**src/rtl/mem_bus_ctrl_pkg.sv**
```systemverilog
// Shared bus definitions for the miniRV memory path.
// bus_state_e is also decoded by the core's stall logic, so the encodings here
// must not change without updating the core.
package mem_bus_ctrl_pkg;

  localparam int BUS_STATE_W = 2;

  typedef enum logic [BUS_STATE_W-1:0] {
    BUS_IDLE      = 2'd0,
    BUS_WAIT_INST = 2'd1,
    BUS_WAIT_LOAD = 2'd2
  } bus_state_e;

endpackage

```
**src/rtl/mem_bus_ctrl_lat_cnt.sv**
```systemverilog
// Read-latency counter.
// Ports:
//   clock, reset : clock, synchronous active-high reset
//   load_i       : reload with RAM_LAT-1 (a read is being issued)
//   clr_i        : force to zero (in-flight read aborted)
//   en_i         : decrement while nonzero (a read is in flight)
//   zero_o       : counter is zero; read data is on the RAM bus this cycle
module mem_bus_ctrl_lat_cnt #(
  parameter int RAM_LAT = 2
) (
  input  logic clock,
  input  logic reset,
  input  logic load_i,
  input  logic clr_i,
  input  logic en_i,
  output logic zero_o
);

  localparam int CW = $clog2(RAM_LAT + 1);

  logic [CW-1:0] cnt_q, cnt_d;

  always_comb begin
    cnt_d = cnt_q;
    if (clr_i)                        cnt_d = '0;
    else if (load_i)                  cnt_d = CW'(RAM_LAT - 1);
    else if (en_i && cnt_q != '0)     cnt_d = cnt_q - 1'b1;
  end

  always_ff @(posedge clock) begin
    if (reset) cnt_q <= '0;
    else       cnt_q <= cnt_d;
  end

  assign zero_o = (cnt_q == '0);

endmodule

```
**src/rtl/mem_bus_ctrl.sv**
```systemverilog
// Single-port RAM bus controller: loader writes, core data accesses and
// instruction fetch share one RAM port with fixed read latency.
// Ports:
//   clock, reset              : clock, synchronous active-high reset
//   top_mem_*                 : loader write port (highest priority, aborts reads)
//   if_req/if_addr            : fetch request, held until if_rvalid
//   if_rvalid/if_rdata        : one-cycle fetch response pulse + held data
//   d_req/d_wen/d_addr/...    : data request, held until d_done
//   d_done/d_rdata            : one-cycle store ack / load response + held data
//   ram_*                     : RAM port (ram_rdata valid RAM_LAT cycles after ram_ren)
//   bus_state                 : current bus_state_e, used by the core to stall
module mem_bus_ctrl
  import mem_bus_ctrl_pkg::*;
#(
  parameter int XLEN    = 32,
  parameter int RAM_LAT = 2
) (
  input  logic                   clock,
  input  logic                   reset,
  input  logic                   top_mem_wen,
  input  logic [XLEN-1:0]        top_mem_addr,
  input  logic [XLEN-1:0]        top_mem_wdata,
  input  logic                   if_req,
  input  logic [XLEN-1:0]        if_addr,
  output logic                   if_rvalid,
  output logic [XLEN-1:0]        if_rdata,
  input  logic                   d_req,
  input  logic                   d_wen,
  input  logic [XLEN-1:0]        d_addr,
  input  logic [XLEN-1:0]        d_wdata,
  input  logic [3:0]             d_wbmask,
  output logic                   d_done,
  output logic [XLEN-1:0]        d_rdata,
  output logic                   ram_wen,
  output logic                   ram_ren,
  output logic [XLEN-1:0]        ram_addr,
  output logic [XLEN-1:0]        ram_wdata,
  output logic [3:0]             ram_wbmask,
  input  logic [XLEN-1:0]        ram_rdata,
  output logic [BUS_STATE_W-1:0] bus_state
);

  bus_state_e state_q, state_d;

  logic            cnt_zero;
  logic            issue, st_ack, abort, cap_inst, cap_load;
  logic            if_rvalid_q, d_done_q;
  logic [XLEN-1:0] if_rdata_q, d_rdata_q;

  // State register
  always_ff @(posedge clock) begin
    if (reset) state_q <= BUS_IDLE;
    else       state_q <= state_d;
  end

  // Next state
  always_comb begin
    state_d = state_q;
    unique case (state_q)
      BUS_IDLE: begin
        if (top_mem_wen)          state_d = BUS_IDLE;
        else if (d_req && d_wen)  state_d = BUS_IDLE;
        else if (d_req)           state_d = BUS_WAIT_LOAD;
        else if (if_req)          state_d = BUS_WAIT_INST;
      end
      BUS_WAIT_INST, BUS_WAIT_LOAD: begin
        // Loader write wins even mid-read; the late RAM data is dropped.
        if (top_mem_wen || cnt_zero) state_d = BUS_IDLE;
      end
      default: state_d = BUS_IDLE;
    endcase
  end

  // Outputs: grant, RAM strobes and capture enables. Gated in reset so the
  // RAM sees no access while the controller is being cleared.
  always_comb begin
    ram_wen    = 1'b0;
    ram_ren    = 1'b0;
    ram_addr   = '0;
    ram_wdata  = '0;
    ram_wbmask = '0;
    issue      = 1'b0;
    st_ack     = 1'b0;
    abort      = 1'b0;
    cap_inst   = 1'b0;
    cap_load   = 1'b0;
    if (!reset) begin
      if (top_mem_wen) begin
        ram_wen    = 1'b1;
        ram_addr   = top_mem_addr;
        ram_wdata  = top_mem_wdata;
        ram_wbmask = 4'hF;
        abort      = (state_q != BUS_IDLE);
      end else if (state_q == BUS_IDLE) begin
        if (d_req && d_wen) begin
          ram_wen    = 1'b1;
          ram_addr   = d_addr;
          ram_wdata  = d_wdata;
          ram_wbmask = d_wbmask;
          st_ack     = 1'b1;
        end else if (d_req) begin
          ram_ren  = 1'b1;
          ram_addr = d_addr;
          issue    = 1'b1;
        end else if (if_req) begin
          ram_ren  = 1'b1;
          ram_addr = if_addr;
          issue    = 1'b1;
        end
      end else if (cnt_zero) begin
        cap_inst = (state_q == BUS_WAIT_INST);
        cap_load = (state_q == BUS_WAIT_LOAD);
      end
    end
  end

  mem_bus_ctrl_lat_cnt #(.RAM_LAT(RAM_LAT)) u_lat_cnt (
    .clock  (clock),
    .reset  (reset),
    .load_i (issue),
    .clr_i  (abort),
    .en_i   (state_q != BUS_IDLE),
    .zero_o (cnt_zero)
  );

  // Response registers: pulses last one cycle, data holds between pulses.
  always_ff @(posedge clock) begin
    if (reset) begin
      if_rvalid_q <= 1'b0;
      d_done_q    <= 1'b0;
      if_rdata_q  <= '0;
      d_rdata_q   <= '0;
    end else begin
      if_rvalid_q <= cap_inst;
      d_done_q    <= cap_load | st_ack;
      if (cap_inst) if_rdata_q <= ram_rdata;
      if (cap_load) d_rdata_q  <= ram_rdata;
    end
  end

  assign if_rvalid = if_rvalid_q;
  assign if_rdata  = if_rdata_q;
  assign d_done    = d_done_q;
  assign d_rdata   = d_rdata_q;
  assign bus_state = state_q;

endmodule
```
**config.mk**
```make
export PLATFORM = ihp-sg13g2
export DESIGN_NAME = mem_bus_ctrl
export DESIGN_NICKNAME = d
export VERILOG_FILES = /design/src/rtl/mem_bus_ctrl_pkg.sv /design/src/rtl/mem_bus_ctrl_lat_cnt.sv /design/src/rtl/mem_bus_ctrl.sv
export SDC_FILE = /design/constraint.sdc
export NUM_CORES = 1
export LEC_CHECK = 0
export BUFFER_PORTS_ARGS = -buffer_cell sg13g2_buf_2
export CAP_MARGIN = 0
export CELL_PAD_IN_SITES_DETAIL_PLACEMENT = 1
export CELL_PAD_IN_SITES_GLOBAL_PLACEMENT = 2
export CORE_ASPECT_RATIO = 0.9
export CORE_MARGIN = 20
export CORE_UTILIZATION = 25
export CTS_CLUSTER_SIZE = 7
export DETAILED_ROUTE_END_ITERATION = 8
export PLACE_DENSITY = 0.88
export SYNTH_ARGS = -nofsm -noshare
export SYNTH_HDL_FRONTEND = slang
export SYNTH_HIERARCHICAL = 1
export SYNTH_SLANG_ARGS = --single-unit
```
**constraint.sdc**
```tcl
create_clock -name clock -period 1.2 [get_ports clock]
set_input_delay 0.24 -clock clock [delete_from_list [all_inputs] [get_ports clock]]
set_output_delay 0.24 -clock clock [all_outputs]
set_load 0.01 [all_outputs]
```
=== Word level (Yosys, flattened, before mapping) ===
Index checks and enable logic that the tools add are counted.

* $add $sub $neg: 1
* Multipliers: 0
* Div/mod/pow operators: 0
* Order comparisons: 0
* Equality and inequality tests: 4
* Shift-type cells: 0
* Muxes and demuxes: 44
* Bitwise logic cells: 1
* Reductions and logical operators: 12

{| class="wikitable"
|+ Operators with widths
! cell !! count
|-
| 32-bit 2-to-1 mux || 10
|-
| 1-bit 2-to-1 mux || 24
|-
| 4-bit 2-to-1 mux || 4
|-
| 2-bit 2-to-1 mux || 5
|-
| 2-bit nonzero test || 3
|-
| 5-bit by 4-bit inequality test with 1-bit output (second input constant) || 1
|-
| 2-bit zero test || 2
|-
| 2-bit one-hot mux with 2 select lines || 1
|-
| 2-bit OR reduction || 2
|-
| 3-bit OR reduction || 1
|-
| 2-bit by 1-bit equality test with 1-bit output (second input constant) || 1
|-
| 2-bit equality test (second input constant) || 1
|-
| 1-bit logical AND || 2
|-
| 2-bit inequality test (second input constant) || 1
|-
| 2-bit AND reduction || 1
|-
| 2-bit by 1-bit subtractor with 2-bit output (second input constant) || 1
|-
| 1-bit logical OR || 1
|-
| 1-bit bitwise OR || 1
|}

* Register bits after elaboration: 70
* Latch bits: 0
* Bits in writable memories: 0
* Bits in read-only memories: 0
* Input bits: 202
* Word-level logic and storage cells: 69
* Memories kept: 0

=== Longest topological paths before layout ===
* Depth in word-level cells: 7
* Gate-level depth with buffers: 8
* Gate-level depth less buffers: 5

=== By module ===
The synthesis kept the hierarchy.

{| class="wikitable"
|+ Modules (own cells, without submodules)
! module !! instances !! cells each !! area each (µm²) !! sequential area each (µm²)
|-
| mem_bus_ctrl || 1 || 476 || 7596.2 || 3331.2
|-
| mem_bus_ctrl_lat_cnt || 1 || 12 || 192.3 || 98.0
|}

=== Worst setup path after synthesis ===
Ideal clock, no wire load.

* Path kind: input -> output
* Start point: in reset
* End point: out ram_wdata[10]
* Arrival: 889 ps
* Setup slack: 71 ps
* Stages on the path: 7
* Path buffers: 4
* Cells stage by stage: buf_4 nor2_2 buf_8 nand4_1 buf_4 buf_8 o21ai_1

* Word-level cells in the longest chain between the ends: 1

{| class="wikitable"
|+ RTL lines
! what !! RTL line !! RTL
|-
| start: declaration || mem_bus_ctrl.sv:19 || <nowiki>input logic reset,</nowiki>
|-
| 32-bit 2-to-1 mux || mem_bus_ctrl.sv:87 || <nowiki>if (!reset) begin</nowiki>
|-
| end: declaration || mem_bus_ctrl.sv:37 || <nowiki>output logic [XLEN-1:0] ram_wdata,</nowiki>
|}

No other way between the ends.

=== Worst setup path after layout ===
* Start point: reg state_q[1] (netlist: bus_state[1])
* End point: out ram_wdata[16]

* Word-level cells in the longest chain between the ends: 4

{| class="wikitable"
|+ RTL lines
! what !! RTL line !! RTL
|-
| start: declaration || mem_bus_ctrl.sv:43 || <nowiki>bus_state_e state_q, state_d;</nowiki>
|-
| start signal: assignment || mem_bus_ctrl.sv:53 || <nowiki>else state_q <= state_d;</nowiki>
|-
| 2-bit zero test || mem_bus_ctrl.sv:94 || <nowiki>end else if (state_q == BUS_IDLE) begin</nowiki>
|-
| 32-bit 2-to-1 mux || mem_bus_ctrl.sv:94 ||
|-
| 32-bit 2-to-1 mux || mem_bus_ctrl.sv:88 || <nowiki>if (top_mem_wen) begin</nowiki>
|-
| 32-bit 2-to-1 mux || mem_bus_ctrl.sv:87 ||
|}

No other way between the ends.

==> flow_metrics.tcl <==
set metrics [dict create \
    crit_type "flip-flop to output pin" \
    syn_to_final_growth_pct 66.74 \
    final_net_count 1159 \
    post-route-period-util_pct 115.6 \
    route.metal4.wl_um 408 \
    wl_per_cell_um 31.07 \
    yosysMostFrequentCell "dfrbpq_1" \
    ir_worst_vdd_mv 10.61 \
    synth_comb_area_leader "simple AND/OR/NAND/NOR gates" \
    synth_compound_area_share_pct 9.822 \
    muxShareOfSynthArea_pct 14.91 \
    wl_metal2_um 15140 \
    io_pins 340 \
    cts-root-buf "buf_8" \
    grt_overflow_total 0 \
    fin_cells 965 \
    nFillCells 2222 \
    yosys_warnings 4 \
    seq_area_mm2 0.003433 \
    netlist_area_mm2 0.007789 \
    cp_cell_sequence "nor2_2 -> nand4_1 -> buf_4 -> buf_16 -> buf_8 -> o21ai_1 -> buf_2" \
    multiInputGateArea_mm2 0.003649 \
    synthTopCellsByCount "dfrbpq_1 (70), nand2_1 (66), nor2b_1 (66)" \
    worst_pin_slew_ps 189.1 \
    globalplace.congestion 0.6434 \
    synthFlopType "dfrbpq_1" \
    layout-drive-gt1-share_pct 43.21 \
    place_area_mm2 0.01192 \
    grtUsageTotal_pct 8.313 \
    core_mm2 0.03019 \
    slowest_stage "dfrbpq_2" \
    p_total_mw 6.899 \
    cts_tree "built" \
    synthCells 488 \
    max_stage_delay_ps 180 \
    grt_pass1_vias 5439 \
    period_minus_slack_ps 1388 \
    dr_wl_metal3_um 14430 \
    hold_ws_ps 138.9 \
    io_buffers 339 \
    num_rows 43 \
    grt_max_degree 17 \
    cts_buffer_depth 2 \
    clock_sinks 70 \
    cap_violations 0 \
    cts_made_buffers 17 \
    min_path_type "input port to flip-flop" \
    tap-cell-count 0 \
    drv_fanout 1 \
    violations "max-fanout violations, negative setup slack" \
    routed_wl_um 29980 \
    path_buf_inv 4 \
    initial_core_util_pct 25.80 \
    grt_pass1_wl_um 42420 \
    drtAntennaViolNets 0 \
    ys_top_cells_by_area "dfrbpq_1 (44%), mux2_1 (15%), nor2b_1 (7.7%)" \
    hold_viol_final 0 \
    insertion_delay_ps 300 \
    vias 4801 \
    firstDrtPassIters 4 \
    die_area_mm2 0.04690 \
    synth_top_area_cell "dfrbpq_1" \
    h-tree-depth 4 \
    top_layer "Metal4" \
    ys_seq_elements 70 \
    clkTransAtPathRegs_ps 30 \
    final_cell_area_mm2 0.01299 \
    power_density_mw_per_mm2 531.2 \
    setup_violations 70 \
    setup_slack_ps -187.8 \
    p_leak_nw 1075 \
    dpl.hpwl_um 25520 \
    antenna_found_initial 0 \
    vias_per_cell 4.975 \
    dpl.cell_count 931 \
    cp-start-kind "flip-flop" \
    critPathTopFamily "buffers and inverters" \
    maxSlewHeadroom_pct 92.46 \
    synth-seq-area-share_pct 44.03 \
    n_antenna_cell 0 \
    drtIter0Drc 153 \
    rsz0062_at_grt "yes" \
    timing.critical_path.to_type "output pin" \
    drv_slew 0 \
    syn_area_per_cell_um2 15.96 \
    skew_ps 16.22 \
    fmax_mhz 720.6 \
    synth_top_cell_area_share_pct 44.03 \
    crit_required_ps 960 \
    ys_types 26 \
    status "finished, violations left" \
    die_h_um 207.5 \
    die_w_um 226.1 \
    synth-simple-area-share_pct 21.97 \
    crit_fanout 8 \
    arrival_ps 1150 \
    synth_xor_area_share_pct 0 \
    drc_errors 0 \
]
## layer usage
layer	global-route usage, %	vias to the layer above
Metal5	0	-
Metal2	19.32	2173
Metal4	0.2194	0
Metal3	14.30	49
Metal1	-	2579
## area by class of cell
cell class	count	area share (%)
Timing Repair Buffer	427	33.86
Multi-Input combinational cell	335	28.09
Sequential cell	70	26.43
Clock buffer	17	5.770
Tie cell	70	3.912
Inverter	36	1.509
Clock inverter	10	0.4191
## power by group
group	internal (mW)	switching (mW)	total [mW]
registers	3.20	0.00923	3.21
logic	0.447	0.396	0.843
clock network	2.02	0.829	2.85
total	5.66	1.23	6.90
## cell families (layout without fill, tap and decap cells)
logic type             after synthesis  count (layout)
buffers and inverters               81             490
AO/OA/AOI/OAI                       79              79
other                                2              70
AND/OR/NAND/NOR                    192             192
multiplexers                        64              64
flip-flops                          70              70
## worst reg2reg max path, stage delays in order, from the launching register on
cell	delay, ps
dfrbpq_2	180
nor2_2	80
buf_2	120
nand2_2	60
buf_8	100
buf_2	90
a21oi_2	70
buf_1	80
buf_1	90
a21oi_1	40
a21oi_1	70
## placed cells by master, fill, tap and decap left out, drive strengths merged
master    n
a21o      4
a21oi     3
a22oi    19
and2      3
and3      1
and4      1
buf     444
dfrbpq   70
inv      46
mux2     64
nand2    66
nand2b    4
nand3    14
nand3b    1
nand4    27
nor2      4
nor2b    66
nor3      2
nor4      1
o21ai    53
or2       2
tiehi    70
## repair_timing
| action | in CTS | in global routing |
|---|---|---|
| hold buffers | 0 | 0 |
| setup endpoints to repair | 70 | 74 |
| gates resized for setup | 19 | 5 |
| gates cloned | 0 | 0 |
| pin swaps | 60 | 0 |
| setup buffers | 6 | 2 |
## state kept, by name, indices dropped and copies added (netlist names)
register,cells
bus_state,2
d_done,1
d_rdata,32
if_rdata,32
if_rvalid,1
u_lat_cnt/cnt_q,2
## final timing paths
check	start	to	slack (ps)	cells after the start
max	bus_state[1]	ram_wdata[16]	-190	7
min	ram_rdata[7]	d_rdata[7]	140	2
max reg2reg	bus_state[1]	u_lat_cnt/cnt_q[0]	100	10
min reg2reg	u_lat_cnt/cnt_q[1]	u_lat_cnt/cnt_q[1]	310	2
## stage by stage
step	setup slack [ps]	setup TNS (ps)	utilization, %
final	-187.8	-9613	43.01
after global routing	-268.0	-14910	43.01
after CTS	-235.1	-12720	42.92
after detailed placement	-68.52	-1116	39.48
after global placement	-43.20	-356.4	39.48
after floorplan	70.53	0	-
Note: power is estimated with default switching activity, not from simulation.
